## config.mk

```make
export PLATFORM = asap7
export DESIGN_NAME = enc8_3_drain
export DESIGN_NICKNAME = d
export VERILOG_FILES = /design/src/rtl/enc8_3_drain.sv
export SDC_FILE = /design/constraint.sdc
export NUM_CORES = 1
export LEC_CHECK = 0
export ABC_CLOCK_PERIOD_IN_PS = 230
export BUFFER_PORTS_ARGS = -buffer_cell BUFx2_ASAP7_75t_R
export CAP_MARGIN = 5
export CORE_MARGIN = 0.5
export CORE_UTILIZATION = 48
export CORNER = BC
export CTS_CLUSTER_DIAMETER = 25
export CTS_CLUSTER_SIZE = 16
export DETAILED_ROUTE_END_ITERATION = 10
export PLACE_DENSITY = 0.87
export SYNTH_ARGS = -nofsm -noshare
export SYNTH_HDL_FRONTEND = slang
export SYNTH_SLANG_ARGS = --single-unit
```

## constraint.sdc

```tcl
# times in ps, capacitances in fF
create_clock -name clk -period 230 [get_ports clk]
set_input_delay 46 -clock clk [delete_from_list [all_inputs] [get_ports clk]]
set_output_delay 46 -clock clk [all_outputs]
set_load 0.5 [all_outputs]
```

## src/rtl/enc8_3_drain.sv

```systemverilog
// enc8_3_drain: sequential 8-to-3 priority encoder.
// Accepts an 8-bit request vector, then drains it one index per output
// handshake, highest-priority bit first. The priority direction is selected
// by HI_FIRST (1: bit 7 first, 0: bit 0 first).
module enc8_3_drain #(
   parameter bit HI_FIRST = 1'b1
) (
   input  logic       clk,
   input  logic       rst,
   input  logic       in_valid,
   output logic       in_ready,
   input  logic [7:0] x,
   output logic       out_valid,
   input  logic       out_ready,
   output logic [2:0] y,
   output logic       out_last,
   output logic       zero_pulse,
   output logic       busy
);

   localparam logic [0:0] S_IDLE  = 1'b0;
   localparam logic [0:0] S_DRAIN = 1'b1;

   logic [0:0] r_state;
   logic [7:0] r_pend;
   logic       r_armed;
   logic       r_zero;

   logic       w_in_drain;
   logic       w_accept;
   logic       w_x_zero;
   logic       w_hshk;
   logic [2:0] w_idx;
   logic       w_one;
   logic [7:0] w_clr_mask;

   // Index of the highest set bit; later (higher) matches overwrite earlier.
   function automatic logic [2:0] f_hi_idx(input logic [7:0] v);
      logic [2:0] idx;
      idx = 3'd0;
      for (int i = 0; i < 8; i++) begin
         if (v[i]) idx = i[2:0];
      end
      return idx;
   endfunction

   // Index of the lowest set bit; scan downward so the lowest match wins.
   function automatic logic [2:0] f_lo_idx(input logic [7:0] v);
      logic [2:0] idx;
      idx = 3'd0;
      for (int i = 7; i >= 0; i--) begin
         if (v[i]) idx = i[2:0];
      end
      return idx;
   endfunction

   // True when exactly one bit of v is set (popcount == 1).
   function automatic logic f_one_hot(input logic [7:0] v);
      logic [3:0] cnt;
      cnt = 4'd0;
      for (int i = 0; i < 8; i++) begin
         cnt = cnt + {3'd0, v[i]};
      end
      return (cnt == 4'd1);
   endfunction

   // Handshake qualifiers and next code derived from the pending vector.
   always_comb begin
      w_in_drain = (r_state == S_DRAIN);
      w_accept   = in_valid && r_armed && (r_state == S_IDLE);
      w_x_zero   = (x == 8'h00);
      w_hshk     = w_in_drain && out_ready;
      w_idx      = HI_FIRST ? f_hi_idx(r_pend) : f_lo_idx(r_pend);
      w_one      = f_one_hot(r_pend);
      w_clr_mask = 8'h01 << w_idx;
   end

   // in_ready is held low until the first clock edge after reset release.
   always_ff @(posedge clk or posedge rst) begin
      if (rst) begin
         r_armed <= 1'b0;
      end else begin
         r_armed <= 1'b1;
      end
   end

   // Flag an accepted all-zero vector for exactly one cycle.
   always_ff @(posedge clk or posedge rst) begin
      if (rst) begin
         r_zero <= 1'b0;
      end else begin
         r_zero <= w_accept && w_x_zero;
      end
   end

   // IDLE/DRAIN control: enter DRAIN on a non-zero accept, leave on the last handshake.
   always_ff @(posedge clk or posedge rst) begin
      if (rst) begin
         r_state <= S_IDLE;
      end else begin
         case (r_state)
            S_IDLE: begin
               if (w_accept && !w_x_zero) r_state <= S_DRAIN;
            end
            S_DRAIN: begin
               if (w_hshk && w_one) r_state <= S_IDLE;
            end
            default: r_state <= S_IDLE;
         endcase
      end
   end

   // Pending bits: loaded on accept, one bit retired per output handshake.
   // x is never sampled in DRAIN, so a source changing x there has no effect.
   always_ff @(posedge clk or posedge rst) begin
      if (rst) begin
         r_pend <= 8'h00;
      end else if (w_accept && !w_x_zero) begin
         r_pend <= x;
      end else if (w_hshk) begin
         r_pend <= r_pend & ~w_clr_mask;
      end
   end

   // Outputs are gated by state so IDLE always presents y=0, out_last=0.
   always_comb begin
      in_ready   = r_armed && (r_state == S_IDLE);
      out_valid  = w_in_drain;
      busy       = w_in_drain;
      y          = w_in_drain ? w_idx : 3'd0;
      out_last   = w_in_drain && w_one;
      zero_pulse = r_zero;
   end

endmodule

```

==> run metrics, run 1 <==
status finished with violations; failing checks setup timing; crit-path most repeated cell BUFx3; synth warn 1; kind of critical path flop to output port; Crit Reg-Reg Startpoint r_pend[3]; Arr. time, crit path around 220 ps; DP Worst Slack -7.66 ps; Finished Layout Cells 160; row count 18; Final ANT Viol Nets 0; layout cell share with drive strength beyond 1 between 30% and 40%; vias in the first global route ~880; Die W 5.93 um; Total Nets Final about 140; skew final roughly 1.8 ps; Cell Chain, Critical Path INVx2, FAx1, BUFx3, NOR2x1, OA21x2, XNOR2x2, NOR3x1, BUFx3; Crit-path slowest cell DFFASRHQNx1; CTS Buf Count 3; Setup WS post-layout -39.4 ps; Post-synth ARST share 100%; Distinct cells, synth 28; Hold Crit Class input port to flop; Hold Startpoint x[6]; #FFs+latches synth 11; Ant. Diodes 0; clock tree buffer depth 2; Hold Buf Count CTS 0; Hold Vio Cnt, Final 0; global-route wire length before repair 364 um; crit path time final around 270 ps; max frequency 3.71 GHz; detailed-route vias per instance between 5 and 6; clock root buffer BUFx2; final setup vio count 1; Post-DP HPWL 176 um; M3 routed WL around 120 um; Worst path max stage delay ~48 ps; drt wl/cell about 1.4 um; DRT M2 WL roughly 75 um; final WL between 200 and 250 um; Sink Count 11; DRT Pass-1 Iters 2; Startpoint Class flop; worst-skew pair later-pin latency 29 ps; gr ovfl total 0; Synth top area share between 30% and 40%; Data required, critical path roughly 180 ps; RSZ-0062 raised after global routing true; synthesized cell area 11.7 um2; via count just over 900; M4 WL between 15 and 20 um; most common cell in the netlist INVx1; top cell type by total area after synthesis DFFASRHQNx1; CTS H-tree depth 1; TritonCTS clock tree built; die area 35.2 um2; Ports 20; core area between 20 and 25 um2; beginning of the critical path r_pend[3]; endpoint class of the critical path output port; Port Buf Inserts 19; post-synthesis sequential area ratio 35.7%; period utilisation layout 117%; initial core utilization between 40% and 50%; critical path peak fanout 2; worst ir drop on vdd ~11 mV; Worst-path clk slew between 15 and 20 ps; DRC 0; pin count of the biggest net entering global routing 16; P_leak roughly 0.0075 uW; Total GRT Usage between 8 and 9%; GPL Wtd Cong about 0.49; Pwr Density around 40,000 nW/um2; synth cell count leaders INVx1 (12), DFFASRHQNx1 (11), AND2x2 (8); area grow syn2layout 28.7%; max_cap viols 0; iteration-0 DRC count of the detailed router 21; top cells by area, synth DFFASRHQNx1 (36%), AND2x2 (6.0%), AO21x1 (5.2%); Syn Inst Count 89; Slew headroom 73.4%; worst-margin pin slew about 85 ps; Die Y between 5 and 6 um; Final Max Slew Viols 0; Mean Syn Cell Area around 0.13 um2; placed insts around 150; prevailing post-synth register cell DFFASRHQNx1
## cells by family after synthesis
| family | synth area share (%) |
|---|---|
| AOI/OAI and AO/OA | 25.8 |
| adders and majority gates | 1.75 |
| DFF | 35.7 |
| other | 0.375 |
| xor gates and xnor gates | 1.37 |
| buffers and inverters | 11.6 |
| and+or+nand+nor | 23.3 |
## sequential cells by signal (all words and copies together) (netlist names)
register	flops
busy	1
r_pend	8
r_armed	1
zero_pulse	1
## area by class of cell
type	instances	area [um2]
Clock buffer	4	0.292
Fill cell	152	8.59
Inverter	13	0.612
Multi-Input combinational cell	55	6.11
Sequential cell	11	4.17
Tap cell	36	1.05
Tie cell	12	0.525
Timing Repair Buffer	29	2.27
## critical path: cells and delay by family (launching register included)
family,cells,cell delay (ps)
AOI/OAI and AO/OA,1,17
and+or+nand+nor,2,17
buffers and inverters,3,46
xor gates and xnor gates,1,27
adders and majority gates,1,38
DFF,1,48
## worst paths after layout
path,to,slack [ps],depth (start not counted)
max,out_last,-39,8
min,r_pend[6],28,3
max reg2reg,busy,20,8
min reg2reg,r_pend[0],50,2
max in group asynchronous,r_pend[1],189,2
min in group asynchronous,r_pend[3],29,2
## power by group
part           leakage [uW]  switching, uW  internal [uW]  total (uW)
Combinational       0.00612            168            248         416
Sequential          0.00119           42.6           94.6         137
Clock              0.000174           24.3           23.1        47.3
Total               0.00749            235            365         600
## routing by layer
layer	vias up	share of wire [%]	track usage, %
M1	358	-	-
M2	482	34	17.6
M3	67	54	18.5
M4	14	7.8	2.08
M5	0	2.8	2.52
M6	0	0	0
M7	-	0	0
## cell usage in the layout (no fill, tap or decap), drive strengths merged, types with 4 or more instances in the layout
| cell | synthesis | layout |
|---|---|---|
| BUF | 9 | 33 |
| INV | 13 | 13 |
| TIEHI | 1 | 12 |
| DFFASRHQN | 11 | 11 |
| AO21 | 9 | 9 |
| AND2 | 8 | 8 |
| AND3 | 5 | 5 |
| NAND2 | 4 | 4 |
| NOR2 | 4 | 4 |
## timing repair
item | 4_1_cts | 5_1_grt
setup buffers | 2 | 3
hold endpoints to repair | 0 | 0
pin swaps | 2 | 2
gates resized for setup | 2 | 0
endpoints found under the setup margin | 1 | 2
## metrics by stage
| step | cell area, um2 | utilization, % | TNS, ps | total power, uW | hold slack, ps |
|---|---|---|---|---|---|
| floorplan | 12.2 | - | -8.14 | 428 | 45.6 |
| CTS | 14.8 | 62.5 | -38.6 | 585 | 28.1 |
| detailed placement | 14.3 | 60.4 | -7.66 | 499 | 49.6 |
| finish | 15.0 | 63.6 | -39.4 | 600 | 28.0 |
| global placement | 14.3 | 60.4 | -2.47 | 491 | 48.9 |
| global route | 15.0 | 63.6 | -47.0 | 622 | 27.4 |
Note: power is estimated with default switching activity, not from simulation.
==> run 2, diff against run 1 <==
--- a/config.mk
+++ b/config.mk
@@ -5,16 +5,17 @@
 export SDC_FILE = /design/constraint.sdc
 export NUM_CORES = 1
 export LEC_CHECK = 0
+export ABC_AREA = 1
 export ABC_CLOCK_PERIOD_IN_PS = 230
 export BUFFER_PORTS_ARGS = -buffer_cell BUFx2_ASAP7_75t_R
 export CAP_MARGIN = 5
 export CORE_MARGIN = 0.5
-export CORE_UTILIZATION = 48
+export CORE_UTILIZATION = 50
 export CORNER = BC
 export CTS_CLUSTER_DIAMETER = 25
 export CTS_CLUSTER_SIZE = 16
 export DETAILED_ROUTE_END_ITERATION = 10
-export PLACE_DENSITY = 0.87
+export PLACE_DENSITY = 0.88
 export SYNTH_ARGS = -nofsm -noshare
 export SYNTH_HDL_FRONTEND = slang
 export SYNTH_SLANG_ARGS = --single-unit
==> run 2 against run 1 <==
  * Total power grew 10%
  * Combinational power rose by 13%
  * Final cell count increased by 5.6%
  * Worst hold slack gained 0.47 ps
  * Die area up 7.9%
  * Routed wire length down 6.0%
  * Via count is 4.3% lower
  * The flow still finishes with violations (setup timing)
  * Worst setup slack better by 6.6 ps
  * Register-to-register slack got worse by 2 ps
  * Clock skew up 0.061 ps
  * Utilization is 3.7 points higher
==> run metrics, run 2 <==
Crit-path slowest cell DFFASRHQNx1; Die W around 6 um; die area 38.0 um2; period utilisation layout 114%; Cell Chain, Critical Path INVx2, FAx1, BUFx3, NOR2x1, OAI21x1, XOR2x2, NOR3x1, BUFx3; DP Worst Slack -3.67 ps; Hold Crit Class input port to flop; top cell type by total area after synthesis DFFASRHQNx1; initial core utilization 54.0%; final setup vio count 1; top cells by area, synth DFFASRHQNx1 (31%), OAI21x1 (16%), NAND2x2 (8.8%); Pwr Density between 30,000 and 40,000 nW/um2; area of the multi-input gates a little under 8 um2; Startpoint Class flop; sequential cell area 4.17 um2; Mean Syn Cell Area between 0.1 and 0.15 um2; crit-path most repeated cell BUFx3; area grow syn2layout 24.7%; Ant. Diodes 0; final WL between 200 and 250 um; Worst path max stage delay approximately 46 ps; #FFs+latches synth 11; max frequency between 3 and 4 GHz; vias in the first global route slightly below 900; worst reg2reg path depth 9; drt wl/cell 1.21 um; sequential group share of total power between 20% and 30%; hold_ws 28.4 ps; max_cap viols 0; Largest register FFs 8; Worst-path clk slew ~15 ps; CTS Buf Count 3; Hold Vio Cnt, Final 0; Port Buf Inserts 19; Syn Inst Count 95; clock tree buffer depth 2; via count between 800 and 900; Synth top area share a little under a third; Post-synth ARST share 100%; crit path time final ~260 ps; Hold Path Stages 2; Ports 20; Final Max Slew Viols 0; top cell family by delay on the critical path buffers and inverters; CTS H-tree depth 1; worst ir drop on vdd between 15 and 20 mV; Gate power share between 70% and 80%; commonest cells after routing, fill and taps aside BUFx2 (22), OAI21x1 (18), TIEHIx1 (12); Sw Ratio a little under half; synth warn 1; core area 24.7 um2; worst-margin pin slew about 74 ps; Die Y ~6.2 um; CP bufs+invs 3; Final ANT Viol Nets 0; most common cell after layout, fill and taps aside BUFx2; row count 18; DRT Pass-1 Iters 3; kind of critical path flop to output port; Fill cells between 100 and 150; Slew headroom ~77%; Total Nets Final between 100 and 150; pin count of the biggest net entering global routing 12; detailed-route vias per instance 5.21; worst-skew pair later-pin latency roughly 30 ps; skew final roughly 1.9 ps; net switching power approximately 310 uW; global-route wire length before repair ~360 um; RSZ-0062 raised after global routing true; failing checks setup timing; DRC 0; Sink Count 11; Int Pwr around 350 uW; Post-DP HPWL ~180 um; GPL Wtd Cong approximately 0.48; synthesized cell area around 13 um2; Setup WS post-layout -32.8 ps; clock power share under 10%; iteration-0 DRC count of the detailed router 12; prevailing post-synth register cell DFFASRHQNx1; TritonCTS clock tree built; P_leak roughly 0.0083 uW; most common cell in the netlist OAI21x1; layout cell share with drive strength beyond 1 roughly two fifths; synth cell count leaders OAI21x1 (18), DFFASRHQNx1 (11), INVx1 (11); post-synthesis sequential area ratio 31.3%; Hold Buf Count CTS 0; critical path peak fanout 2; Arr. time, crit path approximately 220 ps; Distinct cells, synth 23; gr ovfl total 0; WP depth 8; Largest Register r_pend; Total GRT Usage between 7 and 8%; status finished with violations; clock root buffer BUFx2; endpoint class of the critical path output port; Data required, critical path 184 ps
==> run 2: repair_timing <==
| item | 4_1_cts | 5_1_grt |
|---|---|---|
| setup endpoints to repair | 1 | 1 |
| resized for setup | 2 | 0 |
| pin swaps | 2 | 1 |
| setup buffers | 1 | 0 |
==> run 2: cells by family after synthesis <==
family,count (synthesis),share of synthesized area (%)
DFF,11,31.3
other,1,0.328
buffers and inverters,18,10.7
xor gates and xnor gates,1,1.20
AOI/OAI and AO/OA,25,21.3
adders and majority gates,2,2.52
and+or+nand+nor,37,32.6
==> run 2: metrics by stage <==
step	instances	total power, uW	util (%)	area [um2]	TNS [ps]
after detailed placement	164	610	65.7	16.2	-3.67
final	169	661	67.4	16.6	-32.8
after floorplan	106	510	-	13.8	-0.112
after global placement	164	602	65.7	16.2	0
after global routing	169	686	67.4	16.6	-42.3
after CTS	169	665	67.4	16.6	-34.8
==> run 2: path summary, 6_finish.rpt <==
| kind | startpoint | endpoint | slack (ps) |
|---|---|---|---|
| max | r_pend[3] | out_last | -33 |
| min | in_valid | zero_pulse | 28 |
| max reg2reg | r_pend[3] | busy | 19 |
| min reg2reg | r_pend[0] | r_pend[0] | 49 |
| max in group asynchronous | rst | r_pend[0] | 188 |
| min in group asynchronous | rst | r_pend[4] | 30 |
==> run 2: area by class of cell <==
class | instances | share of cell area, %
inverter | 13 | 4.30
multi-input combinational | 65 | 46.2
sequential | 11 | 25.1
clock buffer | 4 | 1.75
tie | 12 | 3.16
tap | 36 | 6.32
timing repair buffer | 28 | 13.2
==> run 2: power by group through the flow <==
stage | Sequential [uW] | Combinational, uW | Clock [uW]
after floorplan | 133 | 377 | 0
after global placement | 143 | 459 | 0
after detailed placement | 143 | 466 | 0
after CTS | 142 | 476 | 47.6
after global routing | 144 | 492 | 49.5
final | 142 | 472 | 47.0
==> run 2: layer usage <==
layer	global-route usage (%)	wire length, um
M2	16.5	70
M3	16.6	107
M4	2.01	16
M5	3.90	10
M6	0	0
M7	0	0
==> run 3, diff against run 2 <==
--- a/config.mk
+++ b/config.mk
@@ -16,6 +16,7 @@
 export CTS_CLUSTER_SIZE = 16
 export DETAILED_ROUTE_END_ITERATION = 10
 export PLACE_DENSITY = 0.88
+export SKIP_CTS_REPAIR_TIMING = 1
 export SYNTH_ARGS = -nofsm -noshare
 export SYNTH_HDL_FRONTEND = slang
 export SYNTH_SLANG_ARGS = --single-unit
==> run 3 against run 2 <==
  * The flow still finishes with violations (setup timing)
  * Die area unchanged
  * Critical endpoint unchanged
  * Utilization unchanged
  * Count of clock-buffer cells in the layout unchanged
  * Final cell count stayed put
  * Highest routed layer unchanged
==> run metrics, run 3 (synthesized netlist as in run 2, its figures left out) <==
Largest register FFs 8; global-route wire length before repair 355 um; vias in the first global route 870; Worst-path clk slew between 15 and 20 ps; DRT Pass-1 Iters 3; M3 routed WL between 100 and 150 um; gr ovfl total 0; CTS H-tree depth 1; P_leak about 0.0083 uW; crit path time final between 200 and 300 ps; worst-margin pin slew around 74 ps; final WL 205 um; placed insts 164; Pwr Density between 30,000 and 40,000 nW/um2; GPL Wtd Cong approximately 0.48; detailed-route vias per instance 5.22; Die Y around 6.2 um; Finished Layout Cells about 170; max frequency between 3 and 4 GHz; pin count of the biggest net entering global routing 12; commonest cells after routing, fill and taps aside BUFx2 (22), OAI21x1 (18), TIEHIx1 (12); kind of critical path flop to output port; Largest Register r_pend; Startpoint Class flop; TritonCTS clock tree built; Slew headroom around 77%; RSZ-0062 raised after global routing true; period utilisation layout 115%; endpoint class of the critical path output port; critical path peak fanout 2; via count approximately 900; most common cell after layout, fill and taps aside BUFx2; Ant. Diodes 0; Post-DP HPWL about 180 um; die area about 38 um2; failing checks setup timing; worst ir drop on vdd between 15 and 20 mV; max_cap viols 0; clock root buffer BUFx2; Final Max Slew Viols 0; row count 18; status finished with violations; Sink Count 11; drt wl/cell 1.21 um; CTS Buf Count 3; DRT M2 WL 69 um; Data required, critical path 184 ps; Total GRT Usage slightly below 8%; Fill cells around 130; worst-skew pair later-pin latency just under 30 ps; Total Nets Final 147; Ports 20; Arr. time, crit path between 200 and 250 ps; Final ANT Viol Nets 0; Die W ~6.2 um; area grow syn2layout 24.7%; final setup vio count 1; initial core utilization between 50% and 60%; Hold Vio Cnt, Final 0; M4 WL about 17 um; DRC 0; Hold Crit Class input port to flop; DP Worst Slack -3.67 ps; Port Buf Inserts 19; Overall Power approximately 660 uW; skew final approximately 1.9 ps; Setup WS post-layout -33.7 ps; layout cell share with drive strength beyond 1 roughly two fifths; iteration-0 DRC count of the detailed router 12; core area 24.7 um2; clock tree buffer depth 2
[run 3: cell counts in the layout (fill, tap and decap cells not counted)]
No cell type changed its count.
[run 3: worst paths after layout]
| path | from | endpoint | slack [ps] | cells after the start |
|---|---|---|---|---|
| max in group asynchronous | rst | r_pend[0] | 188 | 2 |
| setup reg to reg | r_pend[3] | busy | 18 | 9 |
| setup / recovery | r_pend[3] | out_last | -34 | 8 |
| min in group asynchronous | rst | r_pend[4] | 30 | 2 |
| hold / removal | in_valid | zero_pulse | 28 | 2 |
| hold reg to reg | r_pend[0] | r_pend[0] | 49 | 3 |
[run 3: layout make-up]
| class | count | area, um2 | area share [%] |
|---|---|---|---|
| clock buffers | 4 | 0.292 | 1.75 |
| inverters | 13 | 0.714 | 4.30 |
| multi-input cells | 65 | 7.68 | 46.2 |
| flip-flops and latches | 11 | 4.17 | 25.1 |
| well taps | 36 | 1.05 | 6.32 |
| tie cells | 12 | 0.525 | 3.16 |
| repair buffers | 28 | 2.19 | 13.2 |
[run 3: layer usage]
layer  global-route usage (%)  vias to the layer above  share of wire, %
M7                          0                        -                 0
M6                          0                        0                 0
M5                       3.90                        0               4.9
M4                       2.01                       15               8.3
M3                       16.2                       56                52
M2                       16.4                      446                34
M1                          -                      366                 -
[run 3: stage by stage]
| step | utilization, % | hold slack, ps | area (um2) | setup TNS, ps |
|---|---|---|---|---|
| 3_5_place_dp | 65.7 | 49.5 | 16.2 | -3.67 |
| 4_1_cts | 66.9 | 28.3 | 16.5 | -37.2 |
| 3_3_place_gp | 65.7 | 49.8 | 16.2 | 0 |
| 6_report | 67.4 | 28.4 | 16.6 | -33.7 |
| 5_1_grt | 67.4 | 27.7 | 16.6 | -42.7 |
| 2_1_floorplan | - | 45.3 | 13.8 | -0.112 |
[run 3: critical path, stage by stage (launching register included)]
cell,delay [ps]
DFFASRHQNx1,46
INVx2,12
FAx1,37
BUFx3,20
NOR2x1,8
OAI21x1,12
XOR2x2,28
NOR3x1,8
BUFx3,14
[run 3: report_power, final]
group / internal, uW / switching (uW)
Clock: 23.0 / 24.0
Combinational: 223 / 249
Sequential: 104 / 38.1
